==> src/rtl/amoa_rt8_acc_sched.sv <==
// amoa_rt8_acc_sched: job scheduler and accumulator in front of one shared
// 8-operand approximate adder tree with LAT register stages. Two requesters
// stream multi-beat jobs. Whole jobs are granted round-robin. Tags follow each
// beat through the tree latency, and the tree sums of a job are accumulated
// into one result.
module amoa_rt8_acc_sched #(
  parameter int LAT   = 2,
  parameter int ACC_W = 19
) (
  input  logic              clk_i,
  input  logic              rst_i,
  input  logic              req0_valid_i,
  output logic              req0_ready_o,
  input  logic [63:0]       req0_data_i,
  input  logic              req0_last_i,
  input  logic              req1_valid_i,
  output logic              req1_ready_o,
  input  logic [63:0]       req1_data_i,
  input  logic              req1_last_i,
  output logic [63:0]       tree_x_o,
  input  logic [10:0]       tree_summ_i,
  output logic              res_valid_o,
  input  logic              res_ready_i,
  output logic [ACC_W-1:0]  res_sum_o,
  output logic              res_id_o,
  output logic [8:0]        res_beats_o,
  output logic              res_ovf_o
);

  typedef enum logic [1:0] {
    S_IDLE   = 2'd0,
    S_ISSUE  = 2'd1,
    S_DRAIN  = 2'd2,
    S_RESULT = 2'd3
  } state_t;

  // One tag per tree slot. It says whether the slot carries a beat and
  // where that beat sits inside its job.
  typedef struct packed {
    logic valid;
    logic first;
    logic last;
  } tag_t;

  state_t            state_q, state_d;
  logic              owner_q, owner_d;   // requester that owns the current job
  logic              rr_q, rr_d;         // preferred requester on a tie
  logic              first_q;            // next accepted beat opens the job
  tag_t              tag_q [LAT];
  tag_t              tag_in;
  tag_t              tag_out;
  logic [ACC_W-1:0]  acc_q;
  logic [8:0]        beats_q;

  logic              own_valid;
  logic              own_last;
  logic [63:0]       own_data;
  logic              accept;

  assign own_valid = owner_q ? req1_valid_i : req0_valid_i;
  assign own_last  = owner_q ? req1_last_i  : req0_last_i;
  assign own_data  = owner_q ? req1_data_i  : req0_data_i;
  assign tag_out   = tag_q[LAT-1];

  // Next-state, arbitration and handshake decode.
  always_comb begin
    // NOTE: every signal driven here gets a default first, so no path can
    // leave one unassigned and infer a latch.
    state_d      = state_q;
    owner_d      = owner_q;
    rr_d         = rr_q;
    req0_ready_o = 1'b0;
    req1_ready_o = 1'b0;
    accept       = 1'b0;
    unique case (state_q)
      S_IDLE: begin
        if (req0_valid_i || req1_valid_i) begin
          state_d = S_ISSUE;
          if (req0_valid_i && req1_valid_i) begin
            owner_d = rr_q;
            rr_d    = ~rr_q;
          end else begin
            owner_d = req1_valid_i;
          end
        end
      end
      S_ISSUE: begin
        // Ready is held low while reset is asserted, so no beat can be
        // taken in a cycle whose state is about to be discarded.
        if (!rst_i) begin
          req0_ready_o = ~owner_q;
          req1_ready_o = owner_q;
          accept       = own_valid;
        end
        if (accept && own_last) state_d = S_DRAIN;
      end
      S_DRAIN: begin
        if (tag_out.valid && tag_out.last) state_d = S_RESULT;
      end
      S_RESULT: begin
        if (res_ready_i) state_d = S_IDLE;
      end
      default: state_d = S_IDLE;
    endcase
  end

  // Operands reach the tree only for accepted beats; otherwise zeros.
  always_comb begin
    tree_x_o = accept ? own_data : 64'd0;
    tag_in   = '0;
    if (accept) begin
      tag_in.valid = 1'b1;
      tag_in.first = first_q;
      tag_in.last  = own_last;
    end
  end

  // Control state: FSM, owner, round-robin pointer and first-beat flag.
  always_ff @(posedge clk_i) begin
    // NOTE: sequential state uses non-blocking assignments so every
    // register samples pre-edge values regardless of statement order.
    if (rst_i) begin
      state_q <= S_IDLE;
      owner_q <= 1'b0;
      rr_q    <= 1'b0;
      first_q <= 1'b0;
    end else begin
      state_q <= state_d;
      owner_q <= owner_d;
      rr_q    <= rr_d;
      if (state_q == S_IDLE && state_d == S_ISSUE) first_q <= 1'b1;
      else if (accept)                             first_q <= 1'b0;
    end
  end

  // Tag shift register, aligned with the tree pipeline.
  always_ff @(posedge clk_i) begin
    // NOTE: the tag array is reset on purpose; clearing it is what makes
    // tree output still in flight at reset be ignored.
    if (rst_i) begin
      for (int i = 0; i < LAT; i++) tag_q[i] <= '0;
    end else begin
      tag_q[0] <= tag_in;
      for (int i = 1; i < LAT; i++) tag_q[i] <= tag_q[i-1];
    end
  end

  // Accumulate tree sums as their tags emerge; a first tag restarts the sum.
  always_ff @(posedge clk_i) begin
    if (rst_i) begin
      acc_q <= '0;
    end else if (tag_out.valid) begin
      acc_q <= (tag_out.first ? '0 : acc_q) + ACC_W'(tree_summ_i);
    end
  end

  // Count accepted beats of the current job, saturating at 511.
  always_ff @(posedge clk_i) begin
    if (rst_i) begin
      beats_q <= 9'd0;
    end else if (accept) begin
      if (first_q)                 beats_q <= 9'd1;
      else if (beats_q != 9'd511)  beats_q <= beats_q + 9'd1;
    end
  end

  // The result fields are the live job registers. None of them moves while
  // in RESULT, because no beat is accepted and no valid tag remains.
  assign res_valid_o = (state_q == S_RESULT);
  assign res_sum_o   = acc_q;
  assign res_id_o    = owner_q;
  assign res_beats_o = beats_q;
  assign res_ovf_o   = (beats_q > 9'd256);

endmodule
==> config.mk <==
export PLATFORM = asap7
export DESIGN_NAME = amoa_rt8_acc_sched
export DESIGN_NICKNAME = d
export VERILOG_FILES = /design/src/rtl/amoa_rt8_acc_sched.sv
export SDC_FILE = /design/constraint.sdc
export NUM_CORES = 1
export LEC_CHECK = 0
export BUFFER_PORTS_ARGS = -buffer_cell BUFx2_ASAP7_75t_R
export CAP_MARGIN = 15
export CORE_MARGIN = 0.5
export CORE_UTILIZATION = 44
export CORNER = BC
export CTS_CLUSTER_DIAMETER = 15
export DETAILED_ROUTE_END_ITERATION = 7
export MAX_ROUTING_LAYER = M5
export PLACE_DENSITY_LB_ADDON = 0.08
export SLEW_MARGIN = 25
export SYNTH_ARGS = -nofsm -noshare
export SYNTH_HDL_FRONTEND = slang
export SYNTH_SLANG_ARGS = --single-unit
==> constraint.sdc <==
# times in ps, capacitances in fF
create_clock -name clk_i -period 320 [get_ports clk_i]
set_clock_uncertainty 15 [all_clocks]
set_input_delay 64 -clock clk_i [delete_from_list [all_inputs] [get_ports clk_i]]
set_output_delay 64 -clock clk_i [all_outputs]
set_load 10 [all_outputs]
; ---- After elaboration in Yosys (flattened, before gate mapping)
; Memory sizes are Yosys's and may differ from the RTL's.
; Cells that the tools add are included.
[word_totals]
regBits = 33
latch_bits = 0
mem_bits_rw = 6
mem_bits_ro = 0
in_bits = 146
out_inout_bits = 97
memories = 1
[memory_table]
columns = memory, depth, word_bits, rd, rd_ports_with_merged_regs, wr, line_no
row1 = tag_q, 2, 3, 2, 0, 2, 49  ; tag_t tag_q [LAT];
[op_classes]
addsub = 2
mul = 0
n_div = 0
n_lt_le_gt_ge = 1
n_eq_ne = 5
n_shift = 0
muxes = 28
n_bitwise = 4
n_reduce_logical = 11
[ops]
columns = op, count
row1 = $mux 64, 2
row2 = $add 19x11->19, 1
row3 = $mux 19, 1
row4 = $mux 9, 2
row5 = $mux 1, 15
row6 = $add 9x1->9 const B, 1
row7 = $gt 9x9->1 const B, 1
row8 = $mux 3, 3
row9 = $ne 9x9->1 const B, 1
row10 = $mux 2, 4
row11 = $pmux 2 s4, 1
row12 = $eq 2x1->1 const B, 2
row13 = $eq 2x2->1 const B, 2
row14 = $logic_and 1x1->1, 4
row15 = $reduce_and 2->1, 2
row16 = $reduce_bool 2->1, 2
row17 = $reduce_and 3->1, 1
row18 = $logic_not 2->1, 1
row19 = $not 1->1, 2
row20 = $or 1x1->1, 2
row21 = $logic_or 1x1->1, 1

; ---- Depth between registers and ports, before layout
; Gate-level depths: netlist of the first run.
[logic_depth]
depth_word = 9
ltp_mapped = 14
ltp_nobuf = 11

; ---- Worst setup path after synthesis of the first run
; OpenSTA, ideal clock, no wires.
[synth_timing]
path_kind = flip-flop to flip-flop
startpoint = memory tag_q[0][4] (netlist bit)
endpoint = register acc_q[10], in the netlist res_sum_o[10]
setup_ps = 15.1
t_arrival_ps = 321.3
setup_slack_ps = -31.4
stages_incl_launch_ff = 15
synth_period_minus_slack_ps = 351.4
path_cell_list = DFFHQNx1 BUFx6f BUFx4f BUFx6f BUFx6f NAND2x1 FAx1 OR2x2 OA211x2 AO221x1 OA31x2 OR3x2 NAND2x2 AND5x2 OR5x2
[synth_lines]
columns = element, line_no
row1 = start: declaration, 49
row2 = end signal: assignment, 153  ; acc_q <= (tag_out.first ? '0 : acc_q) + ACC_W'(tree_summ_i);
row3 = end: declaration, 52  ; logic [ACC_W-1:0] acc_q;

; ---- Final worst setup path of the first run
[layout_timing]
startpoint = register state_q[1]
endpoint = output tree_x_o[31]
[layout_between]
elab_chain_len = 3
[layout_lines]
columns = element, line_no
row1 = start: declaration, 45  ; state_t state_q, state_d;
row2 = start signal: assignment, 128  ; state_q <= state_d;
row3 = $eq 2x1->1, 75  ; unique case (state_q)
row4 = $mux 1, 75
row5 = $mux 64, 109  ; tree_x_o = accept ? own_data : 64'd0;
row6 = end: declaration, 20  ; output logic [63:0] tree_x_o,
; No other way between the ends.

==> metrics.txt, run 1 <==
status finished clean; P_leak 0.0612 µW; first-pass GRT wire length 2550 µm; Fill cells 823; hpwl dp 1320 µm; # diodes 0; hold_ws 16.2 ps; crit path max fanout 34; Adder-Cell Fraction of Synth Area 0.934%; clock latency at the later pin of the worst-skew pair 43 ps; asr flop ratio synth 0%; Avg WL per Cell between 1.5 and 2 µm; drt pass-1 iters 4; drt initial violations 145; Layout area overhead 30.3%; Final Hold Fails 0; setup_tns 0 ps; Net Sw Frac 35.5%; Yosys Warn Count 1; Worst setup SP type flip-flop; syn nets 746; count of cell types in the netlist between 40 and 50; Combinational Power Share 44.7%; routability cong. 0.639; largest family of logic cells by synthesized area simple AND/OR/NAND/NOR gates; final number of setup-violating endpoints 0; Slew Limit Fails 0; total power roughly 600 µW; DR vias/cell 6.84; TritonCTS buffer count 5; starting density of the core 45.0%; Syn Area/Cell 0.107 µm²; post-synthesis cell count 599; dpl ws -13.4 ps; Critical Path Sink Type output port; Flop pwr share 32.9%; period utilisation layout 97.3%; DR WL M3 732 µm; Die Y 13.1 µm; IR drop worst, VDD 0.00249 V; Final WS setup approximately 8.7 ps; H-tree depth 2; commonest non-fill, non-tap cells in the layout BUFx2 (242), AND2x2 (155), AO21x1 (90), DFFHQNx1 (38), INVx1 (36); worst path cell trace INVx1 -> OR3x1 -> NOR2x1 -> BUFx4f -> AND2x2 -> BUFx2; compound-cell area share of the yosys netlist about 28%; Final min period 311 ps; chip width 13.1 µm; core area 142 µm²; Total GRT Usage 14.8%; Rows 44; Reg2Reg Depth 12; net switching power around 210 µW; Pint 387 µW; simple-gate area share of the yosys netlist 40.1%; CP required 241 ps; Synth Flop Type DFFHQNx1; DRC Markers 0; wire length on M2 just over 600 µm; critical path class flip-flop to output port; critical path's largest stage delay 49 ps; HP Class flip-flop to flip-flop; Mapped Area 64.0 µm²; vias in the first global route 5690; leading cell type in the layout, fill and taps excluded BUFx2; sequential-to-total area share from yosys stat 17.8%; GRT overflow 0; # port buffers about 240; via count approximately 6300; largest net degree at the start of global routing 69; Worst-Margin Slew 78.8 ps; CTS root buffer BUFx4; maxcap violations 0; xor/xnor share of the synthesized area 4.05%; clock sinks 39; Worst Hold Depth 1; register bit total from synthesis 39; M4 WL approximately 200 µm; clock network power share 22.4%; Worst-path clk slew ~20 ps; fraction of layout cells with a size suffix above 1 63.8%; critical path data arrival time 232 ps; CP max-delay cell DFFHQNx2; Total Routed Length 1690 µm; Max Root-Sink Buffers 2; Multi-input gate area 46.9 µm²; Pwr Density 7190 nW/µm²; Die Area approximately 170 µm²; CTS tree built; antenna-violating nets left 0; Slew HR 75.4%; num ports 243; fmax about 3200 MHz; fin nets 973; Sequential Area 11.4 µm²
[Yosys cell counts (3+ instances only)]
library cell	count	area, µm²
BUFx2	29	2.11
XOR2x2	3	0.481
OR3x1	20	1.75
AND2x2	155	13.6
OR2x2	10	0.875
AOI211x1	3	0.525
DFFHQNx1	39	11.4
NOR3x1	4	0.642
NAND2x1	9	0.787
OR4x1	9	0.919
AO21x1	90	7.87
AO221x1	4	0.583
BUFx6f	4	0.583
AOI21x1	6	0.700
OAI21x1	6	0.700
OA21x2	32	3.27
AND3x1	27	2.36
AND4x1	6	0.612
NOR2x1	27	2.36
INVx1	36	1.57
INVx2	9	0.525
XNOR2x2	11	1.76
OR5x1	4	0.467
MAJx2	3	0.394
OA211x2	21	2.45
BUFx3	3	0.262
[state kept, by name, summed over array words and instances, names as in the netlist]
| name | flops |
|---|---|
| res_sum_o | 19 |
| first_q | 1 |
| tag_q | 6 |
| state_q | 2 |
| res_id_o | 1 |
| rr_q | 1 |
| res_beats_o | 9 |
[layout make-up]
| type | instances | share of cell area [%] |
|---|---|---|
| multi-input combinational | 473 | 56.2 |
| timing repair buffer | 259 | 23.1 |
| sequential | 39 | 13.6 |
| tap | 88 | 3.08 |
| inverter | 48 | 2.83 |
| clock buffer | 6 | 0.891 |
| clock inverter | 2 | 0.210 |
[power by group through the flow]
stage          combinational (µW)  sequential [µW]  clock [µW]
5_1_grt                       277              198         140
2_1_floorplan                 207              203           0
6_report                      268              198         134
3_3_place_gp                  265              205           0
3_5_place_dp                  267              205           0
4_1_cts                       267              198         136
[worst max-delay path: cells and delay by family, from the launching register on]
family                 cells  cell delay (ps)
buffers and inverters      3               64
and+or+nand+nor            3               67
DFF                        1               49
[cell families (layout without fill, tap and decap cells)]
group | after synthesis | after routing
flops | 39 | 39
fa+ha+maj | 4 | 4
simple gates | 280 | 280
buf+inv | 87 | 315
compound gates | 173 | 173
xor+xnor | 16 | 16
[metrics by stage]
step           area, µm²  utilization (%)  instances
2_1_floorplan       64.7                -        599
3_3_place_gp        82.3             57.8        905
3_5_place_dp        82.3             57.8        905
4_1_cts             83.2             58.4        913
5_1_grt             83.4             58.6        915
6_report            83.4             58.6        915
[metal layers]
layer / up-vias / GRT usage [%] / share of wire [%]
M4: 189 / 3.53 / 12
M1: 2485 / - / -
M6: 0 / - / 0
M2: 3130 / 25.8 / 37
M5: 0 / 4.18 / 8.2
M7: - / - / 0
M3: 455 / 22.1 / 43
[repair_timing]
action	4_1_cts	5_1_grt
resized for setup	0	3
setup endpoints to repair	29	64
hold buffers	0	0
setup buffers	0	2
[final timing paths]
path / start / to / slack (ps)
setup reg to reg: tag_q[0][4] / res_sum_o[12] / 10
hold / removal: tag_q[0][2] / tag_q[0][5] / 16
hold reg to reg: tag_q[0][2] / tag_q[0][5] / 16
setup / recovery: state_q[1] / tree_x_o[31] / 9
Power figures use the tool's default switching activity.
==> run 2, diff against run 1 <==
CORE_UTILIZATION = 45   (was 44)
CTS_BUF_LIST = BUFx8_ASAP7_75t_R   (was default)
==> metrics.txt, run 2 (synthesis results as in run 1) <==
CTS root buffer BUFx8; hold_sp tag_q[0][2]; TritonCTS buffer count 5 (unchanged); drt pass-1 iters 4 (unchanged); Reg2Reg Setup Slack 7 ps (-3 ps); Final min period 320 ps (+8.79 ps); final number of setup-violating endpoints 1 (+1); commonest non-fill, non-tap cells in the layout BUFx2 (242), AND2x2 (155), AO21x1 (90), DFFHQNx1 (38), INVx1 (36); leading cell type in the layout, fill and taps excluded BUFx2; core area 141 µm² (-0.90%); DR vias/cell 6.86 (+0.28%); routability cong. 0.680 (+6.4%); Final WS setup -0.0417 ps (-8.79 ps); Hold-fix buffers, CTS 0 (unchanged); Layout area overhead 30.2% (about the same); Total Routed Length 1680 µm (-0.77%); period utilisation layout 100% (+2.7 points); maxcap violations 0 (unchanged); P_leak 0.0609 µW (-0.46%); critical path data arrival time 241 ps (+9 ps); # port buffers 242 (unchanged); setup_tns -0.0417 ps (-0.0417 ps); Worst-path clk slew 13 ps (-6 ps); # diodes 0 (unchanged); Avg WL per Cell 1.84 µm (-0.55%); Final Hold Fails 0 (unchanged); Pwr Density 7480 nW/µm² (+3.9%); chip width 12.9 µm (-1.0%); Die Y 12.9 µm (-1.0%); first-pass GRT wire length 2590 µm (+1.6%); fmax 3120 MHz (-2.7%); fraction of layout cells with a size suffix above 1 63.8% (-0.088 points); Sequential Area 11.4 µm² (unchanged); Die Area 167 µm² (-2.1%); H-tree depth 2 (unchanged); vias in the first global route 5677 (-0.23%); via count 6263 (+0.064%); Reg-to-Reg Start tag_q[0][4]; unrepaired setup endpoints after global routing no; Non-Filler Instances 913 (-0.22%); antenna-violating nets left 0 (unchanged); clock latency at the later pin of the worst-skew pair 37 ps (-6 ps); Rows 44 (unchanged); drt initial violations 128 (-12%); Hold Path Sink tag_q[0][5]; Slew HR 57.5% (-18 points); Multi-input gate area 46.9 µm² (unchanged); Cells after DPL 903 (-0.22%); critical path class flip-flop to output port; fin nets 971 (-0.21%); Max Root-Sink Buffers 2 (unchanged); CP required 241 ps (about the same); Total GRT Usage 15.3% (+0.46 points); Reg2Reg Depth 11 (-1); number of flip-flops in the largest register 19 (unchanged); FF-to-FF End res_sum_o[14]; DRC Markers 0 (unchanged); hpwl dp 1320 µm (-0.42%); crit path max fanout 65 (+91%); status complete, but fails checks; Worst Hold Depth 1 (unchanged); HP Class flip-flop to flip-flop; CTS tree built; starting density of the core 45.4% (+0.41 points); GRT overflow 0 (unchanged); largest net degree at the start of global routing 69 (unchanged); failing checks negative setup slack; Worst setup SP type flip-flop; IR drop worst, VDD 0.00222 V (-11%); end-of-flow core utilization 59.1% (+0.48 points); Worst-Margin Slew 136 ps (+57.3 ps); Critical Path Sink Type output port; Fill cells 831 (+0.97%); clock sinks 39 (unchanged); Slew Limit Fails 0 (unchanged); num ports 243 (unchanged); hold_ws 18.2 ps (+1.96 ps)
run 2: cell types whose count changed in the layout (fill, tap and decap cells not counted):
cell / delta
BUFx5: +1
INVx3: -1
BUFx3: +1
INVx6: +1
INVx5: -1
INVx4: +2
BUFx6f: -2
BUFx8: +5
BUFx4f: -2
BUFx4: -5
BUFx12: -1
run 2: final cells by class:
class,count,share of cell area [%]
Timing Repair Buffer,257,22.8
Sequential cell,39,13.7
Tap cell,88,3.08
Multi-Input combinational cell,473,56.3
Inverter,48,2.83
Clock buffer,5,1.05
Clock inverter,3,0.350
run 2: critical path, stage by stage, from the launching register on:
cell	delay [ps]
DFFHQNx1	44
BUFx3	38
AND2x2	37
AO21x1	16
AND2x2	14
BUFx2	24
run 2: routing by layer:
layer  routed length [µm]  track usage, %
M4                    197            2.98
M2                    626            27.8
M3                    731            22.6
M5                    122            3.85
M6                      0               -
M7                      0               -
run 2: repair_timing:
action	4_1_cts	5_1_grt
endpoints found under the setup margin	5	64
pin swaps	0	0
gates resized for setup	1	2
gates cloned	0	0
setup buffers	0	2
run 2: worst max-delay path by stage:
stage | startpoint | cells after the start | slack [ps] | to
floorplan | tag_q[0][4] | 14 | -13 | res_sum_o[14]
global placement | tree_summ_i[0] | 12 | -8 | res_sum_o[14]
detailed placement | tree_summ_i[0] | 12 | -13 | res_sum_o[10]
CTS | state_q[1] | 6 | 4 | tree_x_o[60]
global route | res_id_o | 5 | 1 | tree_x_o[26]
finish | res_id_o | 5 | -0.04 | tree_x_o[21]
run 2: per-stage QoR:
stage | setup slack (ps) | instance area [µm²] | total power (µW)
2_1_floorplan | -13.3 | 64.7 | 410
3_3_place_gp | -8.07 | 82.0 | 469
3_5_place_dp | -12.6 | 82.0 | 472
4_1_cts | 4.12 | 83.2 | 624
5_1_grt | 1.21 | 83.4 | 640
6_report | -0.0417 | 83.4 | 623
run 2: power by group:
part           switching [µW]  internal (µW)
registers                6.90            192
logic                     135            134
clock network            78.2           77.8
==> run 3, diff against run 2 <==
CORE_UTILIZATION = 50   (was 45)
clock period = 300 ps   (was 320 ps; I/O delays follow)
==> metrics.txt, run 3 (synthesis results as in run 1) <==
fin nets 986 (+1.5%); TritonCTS buffer count 5 (unchanged); # port buffers 242 (unchanged); Worst-Margin Slew 84.9 ps (-51.2 ps); antenna-violating nets left 0 (unchanged); routability cong. 0.584 (-14%); HP Class flip-flop to flip-flop; clock sinks 39 (unchanged); hpwl dp 1350 µm (+2.5%); Final Hold Fails 0 (unchanged); vias in the first global route 5830 (+2.7%); end-of-flow core utilization 69.1% (+10 points); Worst-path clk slew 13 ps (about the same); starting density of the core 51.5% (+6.1 points); Layout area overhead 34.1%; H-tree depth 2 (unchanged); first-pass GRT wire length 2650 µm (+2.1%); Pwr Density 7770 nW/µm² (+3.9%); WP buf/inv 1 (-1); GRT overflow 0 (unchanged); worst path cell trace BUFx6f -> NAND2x2 -> FAx1 -> OR2x2 -> OA211x2 -> AO221x1 -> OA31x2 -> OR3x4 -> AOI21x1 -> OR3x1 -> OA211x2; Critical Path Sink Type flip-flop; CTS root buffer BUFx8; Slew Limit Fails 0 (unchanged); crit-path leading delay family compound AO/OA/AOI/OAI gates; via count 6262 (-0.016%); Fill cells 729 (-12%); Worst setup SP type flip-flop; IR drop worst, VDD 0.00520 V (+130%); num ports 243 (unchanged); setup_tns -2.11 ps (-2.07 ps); Final min period between 300 and 400 ps; Die Y 12.3 µm (-4.7%); number of flip-flops in the largest register 19 (unchanged); critical path's largest stage delay 52 ps (+8 ps); Hold-fix buffers, CTS 0 (unchanged); period utilisation layout 101%; critical path class flip-flop to flip-flop; DRC Markers 0 (unchanged); critical path data arrival time 316 ps (+75 ps); core area 124 µm² (-12%); drt initial violations 170 (+33%); CP max-delay cell DFFHQNx2; largest net degree at the start of global routing 61 (-12%); commonest non-fill, non-tap cells in the layout BUFx2 (213), AND2x2 (145), AO21x1 (90), BUFx3 (52), DFFHQNx1 (37); crit path max fanout 5 (-92%); leading cell type in the layout, fill and taps excluded BUFx2; final number of setup-violating endpoints 1 (unchanged); Max Root-Sink Buffers 2 (unchanged); M4 WL 214 µm (+8.6%); status complete, but fails checks; clock latency at the later pin of the worst-skew pair 37 ps (about the same); Total GRT Usage 17.0% (+1.7 points); maxcap violations 0 (unchanged); wire length on M2 604 µm (-3.5%); DR vias/cell 6.79 (-0.99%); P_leak 0.0649 µW (+6.7%); fraction of layout cells with a size suffix above 1 64.8% (+1.0 points); most frequent CP cell OA211x2; Slew HR 73.5% (+16 points); # diodes 0 (unchanged); DR WL M3 761 µm (+4.1%); Final WS setup -2.11 ps (-2.07 ps); Total Routed Length 1710 µm (+2.1%); Rows 41 (-6.8%); Avg WL per Cell 1.86 µm (+1.1%); fmax between 3000 and 4000 MHz; total power 667 µW (+7.1%); CTS tree built; chip width 12.3 µm (-4.7%); unrepaired setup endpoints after global routing yes; drt pass-1 iters 4 (unchanged); failing checks negative setup slack; Die Area 152 µm² (-9.2%); CP required 314 ps (+73 ps)
[run 3: what timing repair did]
| item | 4_1_cts | 5_1_grt |
|---|---|---|
| gates cloned | 0 | 1 |
| setup buffers | 0 | 4 |
| pin swaps | 3 | 14 |
| endpoints found under the setup margin | 62 | 65 |
| resized for setup | 5 | 46 |
[run 3: stage by stage]
step / instance area, µm² / worst slack (ps) / hold WS, ps / cells
2_1_floorplan: 64.7 / -33.3 / 17.8 / 599
3_3_place_gp: 83.0 / -24.8 / 18.0 / 909
3_5_place_dp: 83.0 / -26.0 / 18.5 / 909
4_1_cts: 84.3 / -1.44 / 18.9 / 917
5_1_grt: 85.9 / -7.78 / 19.9 / 922
6_report: 85.9 / -2.11 / 18.8 / 922
[run 3: layout make-up]
cell class / count / area, µm² / area share (%)
multi-input cells: 473 / 47.5 / 55.3
repair buffers: 272 / 21.1 / 24.6
flip-flops and latches: 39 / 11.4 / 13.3
inverters: 48 / 2.39 / 2.78
well taps: 82 / 2.39 / 2.78
clock buffers: 5 / 0.875 / 1.02
clock inverters: 3 / 0.233 / 0.272
[run 3: worst paths after layout]
kind	from	endpoint	slack [ps]	cells past startpoint
max	tag_q[0][4]	res_sum_o[14]	-2	11
min	tag_q[0][2]	tag_q[0][5]	19	1
max reg2reg	tag_q[0][4]	res_sum_o[14]	-2	11
min reg2reg	tag_q[0][2]	tag_q[0][5]	19	1
[run 3: per-layer routing]
layer  vias up  global-route usage [%]  part of all wire, %
M3         465                    25.1                   44
M1        2512                       -                    -
M2        3136                    30.1                   35
M4         149                    4.05                   12
M6           0                       -                    0
M7           -                       -                    0
M5           0                    4.66                  7.7
[run 3: where the power goes]
group	switching (µW)	internal, µW
combinational	147	151
sequential	7.06	205
clock	76.5	81.0
